## config.mk

```make
export PLATFORM = ihp-sg13g2
export DESIGN_NAME = counter_sequencer
export DESIGN_NICKNAME = d
export VERILOG_FILES = /design/src/rtl/counter_seq_pkg.sv /design/src/rtl/counter_sequencer_enable_prescaler.sv /design/src/rtl/counter_sequencer.sv
export SDC_FILE = /design/constraint.sdc
export NUM_CORES = 1
export LEC_CHECK = 0
export BUFFER_PORTS_ARGS = -buffer_cell sg13g2_buf_2
export CORE_ASPECT_RATIO = 1.4
export CORE_MARGIN = 30
export CORE_UTILIZATION = 40
export CTS_CLUSTER_SIZE = 4
export DETAILED_ROUTE_END_ITERATION = 6
export GPL_TIMING_DRIVEN = 0
export MAX_ROUTING_LAYER = Metal4
export PLACE_DENSITY = 0.62
export RECOVER_POWER = 100
export SYNTH_ARGS = -nofsm -noshare
export SYNTH_HDL_FRONTEND = slang
export SYNTH_SLANG_ARGS = --single-unit
```

## constraint.sdc

```tcl
create_clock -name clk -period 1.3 [get_ports clk]
set_input_delay 0.13 -clock clk [delete_from_list [all_inputs] [get_ports clk]]
set_output_delay 0.13 -clock clk [all_outputs]
set_load 0.01 [all_outputs]
```

## src/rtl/counter_seq_pkg.sv

```systemverilog
// Shared types and defaults for the counter sequencer slice.
// State encoding is fixed here so every stage agrees on it.
package counter_seq_pkg;

    localparam int DEF_WIDTH  = 4;
    localparam int DEF_WRAP_W = 8;

    typedef enum logic [1:0] {
        IDLE = 2'd0,
        LOAD = 2'd1,
        RUN  = 2'd2,
        DONE = 2'd3
    } state_t;

endpackage

```

## src/rtl/counter_sequencer_enable_prescaler.sv

```systemverilog
// Programmable enable divider: one tick every div+1 free cycles.
// clr wins over hold; hold freezes the count and masks the tick.
module enable_prescaler
    import counter_seq_pkg::*;
#(
    parameter int WIDTH = DEF_WIDTH
) (
    input  logic             clk,
    input  logic             rst,
    input  logic             clr,
    input  logic             hold,
    input  logic [WIDTH-1:0] div,
    output logic             tick
);

    logic [WIDTH-1:0] cnt;

    assign tick = !clr && !hold && (cnt == div);

    always_ff @(posedge clk) begin
        if (!rst) begin
            cnt <= '0;
        end else if (clr) begin
            cnt <= '0;
        end else if (!hold) begin
            cnt <= tick ? '0 : cnt + 1'b1;
        end
    end

endmodule

```

## src/rtl/counter_sequencer.sv

```systemverilog
// Sequencer driving a binary counter: load, paced enable, terminal
// detection with one-shot or auto-reload, and a saturating wrap count.
module counter_sequencer
    import counter_seq_pkg::*;
#(
    parameter int WIDTH  = DEF_WIDTH,
    parameter int WRAP_W = DEF_WRAP_W
) (
    input  logic              clk,
    input  logic              rst,
    input  logic              start,
    input  logic              stop,
    input  logic              pause,
    input  logic              auto_reload,
    input  logic [WIDTH-1:0]  start_val,
    input  logic [WIDTH-1:0]  end_val,
    input  logic [WIDTH-1:0]  div,
    input  logic [WIDTH-1:0]  q_in,
    output logic              load,
    output logic [WIDTH-1:0]  d,
    output logic              enable,
    output logic              sync_clr,
    output logic              busy,
    output logic              done,
    output logic [WRAP_W-1:0] wrap_cnt
);

    localparam logic [WRAP_W-1:0] WRAP_MAX = '1;

    state_t           state;
    state_t           state_nxt;
    logic [WIDTH-1:0] start_val_r;
    logic [WIDTH-1:0] end_val_r;
    logic [WIDTH-1:0] div_r;
    logic             auto_reload_r;

    logic terminal;
    logic capture;
    logic wrap_inc;
    logic pre_clr;
    logic pre_hold;
    logic tick;

    assign terminal = (q_in == end_val_r);

    enable_prescaler #(
        .WIDTH(WIDTH)
    ) u_pre (
        .clk (clk),
        .rst (rst),
        .clr (pre_clr),
        .hold(pre_hold),
        .div (div_r),
        .tick(tick)
    );

    always_comb begin
        state_nxt = state;
        capture   = 1'b0;
        wrap_inc  = 1'b0;
        pre_clr   = 1'b0;
        pre_hold  = 1'b1;
        unique case (state)
            IDLE: begin
                if (!stop && start) begin
                    capture   = 1'b1;
                    state_nxt = LOAD;
                end
            end
            LOAD: begin
                pre_clr   = 1'b1;
                state_nxt = RUN;
            end
            RUN: begin
                if (stop) begin
                    state_nxt = IDLE;
                end else if (terminal) begin
                    if (auto_reload_r) begin
                        wrap_inc  = 1'b1;
                        state_nxt = LOAD;
                    end else begin
                        state_nxt = DONE;
                    end
                end else if (!pause) begin
                    pre_hold = 1'b0;
                end
            end
            DONE: begin
                state_nxt = IDLE;
            end
        endcase
    end

    // Strobes are masked during reset so an abandoned run never touches the counter.
    assign load     = rst && (state == LOAD);
    assign enable   = rst && tick;
    assign sync_clr = rst && stop && (state != LOAD);
    assign done     = rst && (state == DONE) && !stop;
    assign busy     = (state != IDLE);
    assign d        = start_val_r;

    always_ff @(posedge clk) begin
        if (!rst) begin
            state         <= IDLE;
            start_val_r   <= '0;
            end_val_r     <= '0;
            div_r         <= '0;
            auto_reload_r <= 1'b0;
            wrap_cnt      <= '0;
        end else begin
            state <= state_nxt;
            if (capture) begin
                start_val_r   <= start_val;
                end_val_r     <= end_val;
                div_r         <= div;
                auto_reload_r <= auto_reload;
                wrap_cnt      <= '0;
            end else if (wrap_inc && wrap_cnt != WRAP_MAX) begin
                wrap_cnt <= wrap_cnt + 1'b1;
            end
        end
    end

endmodule

```

# Word-level counts from Yosys, hierarchy flattened

Cells that the tools add are included.

Register bits after elaboration: 27
Input port bits: 22
Output and inout bits: 17
Logic and storage cells: 54

$add $sub $neg: 2
Equality and inequality tests: 9
Mux-type cells: 17
Bitwise logic cells: 1
Reduce and logical (&&, ||, !) cells: 18

Operators by type and width:

| operator                                               | number |
|---|---|
| two-way mux 1 bit                                      | 11 |
| logical AND 1 bit                                      | 10 |
| adder 8 x 1 -> 8 bit (second input constant)           | 1 |
| == test 4 bit                                          | 2 |
| two-way mux 2 bit                                      | 4 |
| inequality test 8 bit (second input constant)          | 1 |
| case mux 2 bit (4 select lines)                        | 1 |
| adder 4 x 1 -> 4 bit (second input constant)           | 1 |
| == test 2 bit (second input constant)                  | 2 |
| two-way mux 4 bit                                      | 1 |
| OR reduction 2 bit                                     | 2 |
| zero test 1 bit                                        | 3 |
| inequality test 3 bit (second input constant)          | 1 |
| == test 2 x 1 -> 1 bit (second input constant)         | 1 |
| zero test 2 bit                                        | 1 |
| inequality test 2 x 1 -> 1 bit (second input constant) | 1 |
| inequality test 2 bit (second input constant)          | 1 |
| AND reduction 2 bit                                    | 1 |
| nonzero test 2 bit                                     | 1 |
| inverter 1 bit                                         | 1 |

# Depth between registers and ports, before layout

Gate-level depths: netlist of the first run.

Depth after elaboration: 8
Gate-level depth with buffers: 6
Gate-level depth less buffers: 5

# Cells and area by module

A second synthesis of the first run with hierarchy kept.

Cell total of the unflattened synthesis: 147
Area total of the unflattened synthesis: 2658.1 um^2

By module, submodules not included:

| module            | instances | cells an instance | area an instance (um^2) | seq. area each (um^2) |
|---|---|---|---|---|
| counter_sequencer | 1         | 114               | 2148.2                  | 1126.7 |
| enable_prescaler  | 1         | 33                | 509.8                   | 196.0 |

# Worst setup path after synthesis of the first run

No wires, ideal clock.

Kind: reg2reg
Start point: reg end_val_r[3]
End point: reg wrap_cnt[4]
Library setup time: 118 ps
Arrival time: 956 ps
Data required time: 1182 ps
Slack: 226 ps
Stages on the path, launching flop included: 7
Path buffers: 1
Period minus slack after synthesis: 1074 ps
Cells stage by stage: dfrbpq_1 > xor2_1 > or4_1 > buf_4 > nor3_2 > mux2_1 > nor2b_2

Word-level cells in the longest chain between the ends: 5

Ends and longest elaborated chain:

| element                | line                     | text |
|---|---|---|
| from (decl)            | counter_sequencer.sv:33  | `logic [WIDTH-1:0] end_val_r;` |
| from (signal assigned) | counter_sequencer.sv:114 | `end_val_r <= end_val;` |
| == test 4 bit          | counter_sequencer.sv:44  | `assign terminal = (q_in == end_val_r);` |
| two-way mux 1 bit      | counter_sequencer.sv:77  | `end else if (terminal) begin` |
| two-way mux 1 bit      | counter_sequencer.sv:75  | `if (stop) begin` |
| two-way mux 1 bit      | counter_sequencer.sv:63  | `unique case (state)` |
| logical AND 1 bit      | counter_sequencer.sv:118 | `end else if (wrap_inc && wrap_cnt != WRAP_MAX) begin` |
| to (signal assigned)   | counter_sequencer.sv:119 | `wrap_cnt <= wrap_cnt + 1'b1;` |
| to (decl)              | counter_sequencer.sv:25  | `output logic [WRAP_W-1:0] wrap_cnt` |

No other way between the ends.
A chain may end at the register's enable or synchronous reset.

# Worst setup path after layout of the first run

Start point: reg state[0]
End point: reg wrap_cnt[4]

Word-level cells in the longest chain between the ends: 3
Elaborated cells on any way between the ends: 6
Those cells by class: 1 x eq/ne; 2 x mux; 3 x reduce/logical

Ends and longest elaborated chain:

| element                                                        | line                     | text |
|---|---|---|
| from (decl)                                                    | counter_sequencer.sv:30  | `state_t state;` |
| from (signal assigned)                                         | counter_sequencer.sv:111 | `state <= state_nxt;` |
| == test 2 bit / zero test 2 bit (equally long branches)        | counter_sequencer.sv:63  |  |
| two-way mux 1 bit                                              | counter_sequencer.sv:63  |  |
| logical AND 1 bit / OR reduction 2 bit (equally long branches) | -                        |  |

Several ways; a longest one is shown, not always the timed one.

==> metrics.txt, run 1 <==
CP Data Required Time=1390 ps; vias in the first global route=1273; clk slew on worst S/H paths=50 ps; Worst Setup Start Kind=flip-flop; clock buffer depth=2; placed inst area=0.00322 mm^2; Post-Route WL=5640 um; Hold WC Path Type=input port to flip-flop; Multi-input gate area=0.00124 mm^2; reg-to-reg endpoint=wrap_cnt[4]$_SDFFE_PP0P_; TritonCTS clock tree=done; Hold WS=169 ps; Global Route Usage Sum=0.0559; fin nets=248; DP Worst Slack=-94.1 ps; Worst Path Max Fanout=8; Slew Limit Fails=0; Worst VDD drop=0.00420 V; worst-skew pair later-pin latency=190 ps; status=complete, no violations; pin count of the biggest net entering global routing=9; Final Hold Viols=0; Power Density=491 mW/mm^2; total power=0.00161 W; max-fanout violation count=0; routability cong.=0.672; die area=0.0202 mm^2; Leakage Power=209 nW; CTS sink cnt=27; Slew @ Worst Pin=271 ps; fill count=399; crit path to=wrap_cnt[4]$_SDFFE_PP0P_; reg2reg path depth=8; CTS H-Tree Depth=2; Seq. cell area=0.00133 mm^2; critical path startpoint=state[0]$_SDFFE_PN0P_; Yosys warnings=1; wire per inst=25.1 um; flop2flop setup slack=70 ps; Slew headroom=0.892; hpwl dp=4710 um; CTS Buf Count=5; Post-Syn Instances=149; final period utilization=0.943; FP Rows=25; chip height=157 um; Ant. Diodes=0; design area=0.00329 mm^2; layout cell share with drive strength beyond 1=0.178; antenna-violating nets left=0; Starting Density=0.411; initial antenna violation count=0; DR pass1 iterations=4; DRC viols=0; initial DRC count=61; sequential share of the synthesized area=0.496; Final min period=1230 ps; Top Ports=39; crit path DAT=1310 ps; Area Growth Syn to Fin=23.3%; CTS root buf=buf_4; Tapcell Cnt=0; Chip Width=129 um; worst r2r src=state[0]$_SDFFE_PN0P_; vias post-DR=1150; Netlist cell types=30; final setup fails=0; Layout Utilization=0.507; max-cap violations=0; Seq cells post-synth=27; Crit Path Category=flip-flop to flip-flop; routed vias/inst=5.11; Port Buf Inserts=38; core area=0.00649 mm^2; first-pass GRT wire length=8660 um; clock skew=1.72 ps; Max Freq=815 MHz; Mapped Area=0.00267 mm^2; total global routing overflow=0; crit end category=flip-flop; worst setup margin=73.5 ps; Avg Cell Area, Syn=17.9 um^2
synth_stat cells (all sizes together):
master	n	area, um^2
nand4	2	21.8
xor2	4	58.1
nor3	10	112
xnor2	8	116
tiehi	1	7.26
a21oi	6	54.4
nor4	4	43.5
dfrbpq	27	1320
o21ai	3	27.2
inv	6	32.7
mux2	15	274
nand2b	3	27.2
buf	5	67.1
nand3b	1	12.7
and3	1	12.7
and4	2	29.0
nand2	12	90.7
and2	19	172
nor2	9	65.3
nand3	3	27.2
or4	1	14.5
nor2b	3	30.8
a21o	3	38.1
or2	1	9.07
critical path: stages (launching register included):
cell      delay, ps
dfrbpq_1        210
or2_1           120
nand2b_2        180
buf_1           150
buf_2           160
nand2_2          40
buf_2           120
buf_1           100
nor2b_2          30
power by group:
| group | total [W] | internal [W] | switching [W] |
|---|---|---|---|
| combinational | 0.000141 | 0.0000727 | 0.0000679 |
| sequential | 0.00116 | 0.00115 | 0.00000936 |
| clock | 0.000318 | 0.000145 | 0.000173 |
layer usage:
layer / vias up / wire length, um / global-route usage
Metal5: - / 0 / -
Metal4: 0 / 46 / 0
Metal3: 12 / 2420 / 0.0623
Metal2: 487 / 3170 / 0.104
Metal1: 651 / - / -
cell type report:
class | count | area share
Tie cell | 27 | 0.0596
Multi-Input combinational cell | 110 | 0.378
Clock inverter | 1 | 0.00165
Sequential cell | 27 | 0.403
Clock buffer | 5 | 0.0221
Timing Repair Buffer | 45 | 0.113
Inverter | 6 | 0.00993
Buffer | 4 | 0.0132
layout by cell type (no fill, tap or decap):
cell type,netlist,routed
nand3_1,3,3
nand2_2,1,1
nand3b_1,1,1
nor4_1,4,4
or4_1,1,1
nand2b_1,3,2
nor3_2,3,3
nor2b_1,2,2
or2_1,1,1
and4_1,2,2
nand2b_2,0,1
tiehi,1,27
a21o_1,3,3
xnor2_1,8,8
dfrbpq_1,27,25
nand4_1,2,2
nor2_1,9,9
mux2_1,14,14
dfrbpq_2,0,2
xor2_1,4,4
buf_2,0,24
mux2_2,1,1
nor3_1,7,7
buf_4,2,7
nor2b_2,1,1
o21ai_1,3,3
and2_1,19,19
nand2_1,11,11
a21oi_1,6,6
and3_1,1,1
buf_1,2,23
inv_1,6,7
repair_timing:
item,in CTS,in global routing
hold buffers,0,0
pin swaps,1,2
setup endpoints to repair,14,10
setup buffers,2,2
resized for setup,1,3
through the flow:
step / TNS [ps] / instances
after floorplan: 0 / 175
after global placement: 0 / 213
after detailed placement: -504 / 216
after CTS: 0 / 224
after global routing: -0.519 / 225
final: 0 / 225
how the worst min path moves through the flow:
| stage | cells after the start | startpoint | slack (ps) | end |
|---|---|---|---|---|
| floorplan | 0 | d[0]$_SDFFE_PN0P_ | 300 | d[0] |
| global placement | 2 | wrap_cnt[7]$_SDFFE_PP0P_ | 300 | wrap_cnt[7]$_SDFFE_PP0P_ |
| detailed placement | 2 | wrap_cnt[5]$_SDFFE_PP0P_ | 330 | wrap_cnt[5]$_SDFFE_PP0P_ |
| CTS | 3 | rst | 160 | div_r[3]$_SDFFE_PN0P_ |
| global route | 3 | rst | 160 | div_r[3]$_SDFFE_PN0P_ |
| finish | 3 | rst | 170 | div_r[3]$_SDFFE_PN0P_ |
logic make-up (layout without fill, tap and decap cells):
family	Yosys count	after routing	synth area share
and+or+nand+nor	71	71	0.251
DFF	27	27	0.496
muxes	15	15	0.103
AOI/OAI and AO/OA	12	12	0.0449
xor gates and xnor gates	12	12	0.0653
buffers and inverters	11	61	0.0374
other	1	27	0.00272
sequential cells by signal, summed over array words and instances, names as in the netlist:
name           count
wrap_cnt           8
div_r              4
auto_reload_r      1
end_val_r          4
state              2
u_pre.cnt          4
d                  4
Power figures use the tool's default switching activity.
==> inputs of run 2 (changes only) <==
--- a/config.mk
+++ b/config.mk
@@ -5,10 +5,12 @@
 export SDC_FILE = /design/constraint.sdc
 export NUM_CORES = 1
 export LEC_CHECK = 0
+export ABC_AREA = 0
 export BUFFER_PORTS_ARGS = -buffer_cell sg13g2_buf_2
 export CORE_ASPECT_RATIO = 1.4
 export CORE_MARGIN = 30
 export CORE_UTILIZATION = 40
+export CTS_BUF_LIST = sg13g2_buf_4
 export CTS_CLUSTER_SIZE = 4
 export DETAILED_ROUTE_END_ITERATION = 6
 export GPL_TIMING_DRIVEN = 0
==> constraint.sdc (replaced) <==
create_clock -name clk -period 1.4 [get_ports clk]
set_input_delay 0.14 -clock clk [delete_from_list [all_inputs] [get_ports clk]]
set_output_delay 0.14 -clock clk [all_outputs]
set_load 0.01 [all_outputs]
==> run 2 against run 1 <==
Against the previous run:
- sequential share of layout area fell by 0.20 points
- non-clock buffer count rose by 1
- critical endpoint unchanged
- sequential power fell by 8%
- global-route usage did not move
- critical path depth rose by 1
- flip-flop and latch count did not move
- total power fell by 6.9%
- highest routed layer unchanged
- fmax fell by 3.1%
- combinational power fell by 6%
==> metrics.txt, run 2 (same netlist as run 1, synthesis figures left out) <==
status=complete, no violations; final setup fails=0 (unchanged); most frequent cells in the layout=dfrbpq_1 (27), tiehi (27), buf_1 (25); Ant. Diodes=0 (unchanged); Slew headroom=0.892 (about the same); final period utilization=0.904 (-0.0395); die area=0.0202 mm^2 (unchanged); setup TNS=0 ps (unchanged); reg2reg path depth=9 (+1); Worst path most repeated cell=buf_1; max-fanout violation count=0 (unchanged); Slew Limit Fails=0 (unchanged); routed vias/inst=5.17 (+1.2%); fin cells=226 (+0.44%); Top reg by flops=wrap_cnt; CTS root buf=buf_4; Slew @ Worst Pin=271 ps (+0.00334 ps); Top Ports=39 (unchanged); Switching Fraction=0.156 (+0.000958); vias in the first global route=1273 (unchanged); initial antenna violation count=0 (unchanged); flop2flop setup slack=130 ps (+60 ps); Hold WC Path Type=input port to flip-flop; core area=0.00649 mm^2 (unchanged); crit-path cells=or2_1 -> nand2b_1 -> buf_1 -> buf_8 -> buf_2 -> nand2_1 -> buf_4 -> buf_1 -> nor2b_2; CP Data Required Time=1480 ps (+90 ps); CTS H-Tree Depth=2 (unchanged); FP Rows=25 (unchanged); Worst Path Max Fanout=8 (unchanged); reg-to-reg endpoint=wrap_cnt[4]$_SDFFE_PP0P_; CP bufs+invs=5 (+1); chip height=157 um (unchanged); Chip Width=129 um (unchanged); Leakage Power=209 nW (-0.11%); Power Density=456 mW/mm^2 (-7.1%); hpwl dp=4710 um (unchanged); Multi-input gate area=0.00123 mm^2 (-0.73%); first-pass GRT wire length=8660 um (unchanged); Starting Density=0.411 (unchanged); crit path DAT=1350 ps (+40 ps); Post-Route WL=5620 um (-0.34%); CTS sink cnt=27 (unchanged); layout cell share with drive strength beyond 1=0.155 (-0.0229); total global routing overflow=0 (unchanged); Tapcell Cnt=0 (unchanged); Max stage delay on crit path=220 ps (about the same); Area Growth Syn to Fin=23.6%; vias post-DR=1169 (+1.7%); clock buffer depth=2 (unchanged); Worst path slowest cell=dfrbpq_1; DRC viols=0 (unchanged); max-cap violations=0 (unchanged); fin nets=249 (+0.40%); Crit path depth=9 (+1); max reg flops=8 (unchanged); Internal Power=0.00127 W (-7.0%); Max Freq=790 MHz (-3.1%); Final Hold Viols=0 (unchanged); routability cong.=0.672 (unchanged); CTS Buf Count=5 (unchanged); unrepaired setup endpoints after global routing=false; Port Buf Inserts=38 (unchanged); kind of cell adding the most delay to the critical path=buffers and inverters; clk slew on worst S/H paths=50 ps (about the same); total power=0.00150 W (-6.9%); Crit Path Category=flip-flop to flip-flop; TritonCTS clock tree=done; sequential share of power=0.714 (-0.002); worst r2r src=state[0]$_SDFFE_PN0P_; initial DRC count=62 (+1.6%); reported net switching power=0.000234 W (-6.3%); antenna-violating nets left=0 (unchanged); pin count of the biggest net entering global routing=9 (unchanged); Worst Setup Start Kind=flip-flop; design area=0.00330 mm^2 (+0.22%); Final min period=1270 ps (+39.1 ps); Worst VDD drop=0.00447 V (+6.4%); placed inst area=0.00322 mm^2 (unchanged); Seq. cell area=0.00132 mm^2 (-0.27%); dpl cells=216 (unchanged); critical path startpoint=state[0]$_SDFFE_PN0P_; Clk pwr share=0.197 (about the same); crit end category=flip-flop; Combinational Power Share=0.089 (+0.002); fill count=398 (-0.25%); Global Route Usage Sum=0.0559 (unchanged); clock skew=2.18 ps (+0.464 ps); DR pass1 iterations=4 (unchanged); crit path to=wrap_cnt[4]$_SDFFE_PP0P_; wire per inst=24.9 um (-0.78%); worst-skew pair later-pin latency=190 ps (about the same)
[run 2: final cells by class]
| type | count | area share |
|---|---|---|
| Clock buffer | 5 | 0.0220 |
| Buffer | 5 | 0.0182 |
| Sequential cell | 27 | 0.401 |
| Clock inverter | 1 | 0.00165 |
| Inverter | 6 | 0.00991 |
| Tie cell | 27 | 0.0594 |
| Multi-Input combinational cell | 110 | 0.374 |
| Timing Repair Buffer | 45 | 0.113 |
[run 2: metal layers]
metal   vias up  wire length (um)  track usage
Metal1      655                 -            -
Metal2      500              3150        0.104
Metal3       14              2420       0.0623
Metal4        0                41            0
Metal5        -                 0            -
[run 2: stage by stage]
| step | util | setup WS, ps | hold WS (ps) |
|---|---|---|---|
| 3_5_place_dp | 0.497 | 5.89 | 327 |
| 4_1_cts | 0.512 | 51.2 | 173 |
| 5_1_grt | 0.508 | 43.0 | 171 |
| 3_3_place_gp | 0.493 | 234 | 300 |
| 2_1_floorplan | - | 326 | 313 |
| 6_report | 0.508 | 134 | 179 |
[run 2: worst min-delay path by stage]
stage | startpoint | endpoint | slack (ps) | cells past startpoint
after floorplan | wrap_cnt[7]$_SDFFE_PP0P_ | wrap_cnt[7]$_SDFFE_PP0P_ | 310 | 2
after global placement | wrap_cnt[7]$_SDFFE_PP0P_ | wrap_cnt[7]$_SDFFE_PP0P_ | 300 | 2
after detailed placement | wrap_cnt[5]$_SDFFE_PP0P_ | wrap_cnt[5]$_SDFFE_PP0P_ | 330 | 2
after CTS | rst | div_r[3]$_SDFFE_PN0P_ | 170 | 3
after global routing | rst | div_r[3]$_SDFFE_PN0P_ | 170 | 3
final | rst | div_r[3]$_SDFFE_PN0P_ | 180 | 3
[run 2: repair_timing]
item / CTS / global route
hold buffers: 0 / 0
endpoints found under the setup margin: 2 / 10
pin swaps: 1 / 1
gates resized for setup: 0 / 1
setup buffers: 2 / 2
[run 2: power groups by stage]
stage / Clock, W / Combinational (W) / Sequential (W)
5_1_grt: 0.000336 / 0.000148 / 0.00107
4_1_cts: 0.000308 / 0.000136 / 0.00107
6_report: 0.000297 / 0.000133 / 0.00107
3_5_place_dp: 0 / 0.000133 / 0.00109
2_1_floorplan: 0 / 0.0000853 / 0.00109
3_3_place_gp: 0 / 0.000126 / 0.00109
[run 2: worst min-delay path: cells and delay by family]
family / cells / cell delay, ps
buffers and inverters: 2 / 130
AND/OR/NAND/NOR: 1 / 60
==> inputs of run 3 (changes only) <==
--- a/config.mk
+++ b/config.mk
@@ -17,6 +17,7 @@
 export MAX_ROUTING_LAYER = Metal4
 export PLACE_DENSITY = 0.62
 export RECOVER_POWER = 100
+export SETUP_SLACK_MARGIN = 0.4
 export SYNTH_ARGS = -nofsm -noshare
 export SYNTH_HDL_FRONTEND = slang
 export SYNTH_SLANG_ARGS = --single-unit
==> run 3 against run 2 <==
Against the previous run:
- critical path depth down 2
- register-to-register slack better by 30 ps
- sequential share of layout area down 3.0 points
- sequential power about the same
- design area up 8.8%
- combinational power up 17%
- critical path type unchanged
- utilization up 4.5 points
- global-route usage down 0.21 points
==> metrics.txt, run 3 (same netlist as run 1, synthesis figures left out) <==
reg-to-reg endpoint=wrap_cnt[2]$_SDFFE_PP0P_; CTS sink cnt=27 (unchanged); Worst Path Max Fanout=4 (-4); flop2flop setup slack=170 ps (+30 ps); clock skew=5.41 ps (+3.22 ps); Crit Path Category=flip-flop to flip-flop; Starting Density=0.411 (unchanged); Metal4 GRT Util=0 (unchanged); Post-Route WL=5850 um (+4.1%); Chip Width=129 um (unchanged); max-cap violations=0 (unchanged); chip height=157 um (unchanged); fin nets=270 (+8.4%); TritonCTS clock tree=done; setup TNS=0 ps (unchanged); Global Route Usage Sum=0.0539 (-0.00205); WL Metal2=3370 um (+6.9%); Worst path slowest cell=or4_1; Slew headroom=0.903 (+0.0109); worst-skew pair later-pin latency=200 ps (about the same); CTS H-Tree Depth=2 (unchanged); crit path DAT=1310 ps (-40 ps); routed vias/inst=5.06 (-2.2%); reg2reg path depth=7 (-2); FP Rows=25 (unchanged); design area=0.00359 mm^2 (+8.8%); final setup fails=0 (unchanged); Ant. Diodes=0 (unchanged); routability cong.=0.674 (+0.33%); Hold WC Path Type=input port to flip-flop; max-fanout violation count=0 (unchanged); clk slew on worst S/H paths=50 ps (about the same); crit end category=flip-flop; die area=0.0202 mm^2 (unchanged); Max Freq=810 MHz (+2.6%); DRC viols=0 (unchanged); Tapcell Cnt=0 (unchanged); Slew Limit Fails=0 (unchanged); Power Density=426 mW/mm^2 (-6.5%); crit-path cells=xor2_1 -> or4_1 -> buf_1 -> buf_8 -> nor4_2 -> xnor2_1 -> nor2_1; GR peak layer=Metal2; commonest non-fill, non-tap cell in the layout=buf_1; Area Growth Syn to Fin=34.5%; CTS root buf=buf_4; vias in the first global route=1278 (+0.39%); Worst VDD drop=0.00318 V (-29%); initial DRC count=80 (+29%); antenna-violating nets left=0 (unchanged); Final Hold Viols=0 (unchanged); Slew @ Worst Pin=243 ps (-27.3 ps); placed inst area=0.00322 mm^2 (unchanged); status=complete, no violations; Metal3 WL post-DR=2320 um (-4.2%); clock buffer depth=2 (unchanged); pin count of the biggest net entering global routing=9 (unchanged); layout cell share with drive strength beyond 1=0.223 (+0.0678); grt Metal3 use=0.0592 (-0.00308); Top reg by flops=wrap_cnt; CP Data Required Time=1470 ps (about the same); Leakage Power=194 nW (-7.2%); crit path to=wrap_cnt[2]$_SDFFE_PP0P_; max reg flops=8 (unchanged); DR pass1 iterations=4 (unchanged); core area=0.00649 mm^2 (unchanged); wire per inst=23.7 um (-4.7%); fill count=381 (-4.3%); final period utilization=0.881 (-0.0225); hpwl dp=4410 um (-6.3%); most frequent cells in the layout=buf_1 (39), tiehi (27), buf_2 (26); initial antenna violation count=0 (unchanged); Top Ports=39 (unchanged); Port Buf Inserts=38 (unchanged); critical path startpoint=end_val_r[3]$_SDFFE_PN0P_; Metal2 usage in global routing=0.101 (-0.00278); worst r2r src=end_val_r[3]$_SDFFE_PN0P_; Final min period=1230 ps (-31.6 ps); Post-CTS Hold Fix Bufs=0 (unchanged); Metal4 WL=155 um (+280%); Max stage delay on crit path=210 ps (about the same); first-pass GRT wire length=8290 um (-4.3%); unrepaired setup endpoints after global routing=true; Worst Setup Start Kind=flip-flop; total global routing overflow=0 (unchanged); vias post-DR=1249 (+6.8%); CTS Buf Count=5 (unchanged)
run 3: critical path, delay by kind of cell, from the launching register on:
kind	cells	cell delay [ps]
AND/OR/NAND/NOR	3	440
XOR/XNOR	2	230
flip-flops	1	190
buffers and inverters	2	240
run 3: per-stage QoR:
| step | hold WS, ps | utilization | setup slack [ps] | total power, W | cells |
|---|---|---|---|---|---|
| floorplan | 313 | - | 352 | 0.00117 | 175 |
| global placement | 309 | 0.493 | 261 | 0.00121 | 213 |
| detailed placement | 322 | 0.497 | 12.7 | 0.00122 | 216 |
| CTS | 167 | 0.547 | 256 | 0.00155 | 240 |
| global route | 160 | 0.553 | 57.8 | 0.00158 | 247 |
| finish | 168 | 0.553 | 166 | 0.00153 | 247 |
run 3: worst min path at each step:
stage               slack, ps  cells past startpoint                  endpoint                     start
global route              160                      3     div_r[3]$_SDFFE_PN0P_                       rst
floorplan                 310                      2  wrap_cnt[7]$_SDFFE_PP0P_  wrap_cnt[7]$_SDFFE_PP0P_
detailed placement        320                      2  wrap_cnt[7]$_SDFFE_PP0P_  wrap_cnt[7]$_SDFFE_PP0P_
finish                    170                      3     div_r[3]$_SDFFE_PN0P_                       rst
CTS                       170                      3     div_r[3]$_SDFFE_PN0P_                       rst
global placement          310                      2  wrap_cnt[5]$_SDFFE_PP0P_  wrap_cnt[5]$_SDFFE_PP0P_
run 3: routing by layer:
layer	share of wire	up-vias
Metal3	0.40	27
Metal1	-	698
Metal5	0	-
Metal2	0.58	524
Metal4	0.026	0
run 3: layout make-up:
cell class	count	area, um^2	share of cell area
repair buffers	66	602	0.168
flip-flops and latches	27	1330	0.371
tie cells	27	196	0.0546
multi-input cells	110	1300	0.364
plain buffers	5	43.5	0.0121
clock buffers	5	72.6	0.0202
clock inverters	1	5.44	0.00152
inverters	6	32.7	0.00910
run 3: what timing repair did:
action | 4_1_cts | 5_1_grt
setup endpoints to repair | 23 | 27
pin swaps | 13 | 14
gates cloned | 0 | 0
gates resized for setup | 20 | 15
setup buffers | 18 | 7
run 3: report_power, final:
group	internal [W]	switching, W
logic	0.0000851	0.0000709
clock network	0.000134	0.000165
registers	0.00107	0.00000754
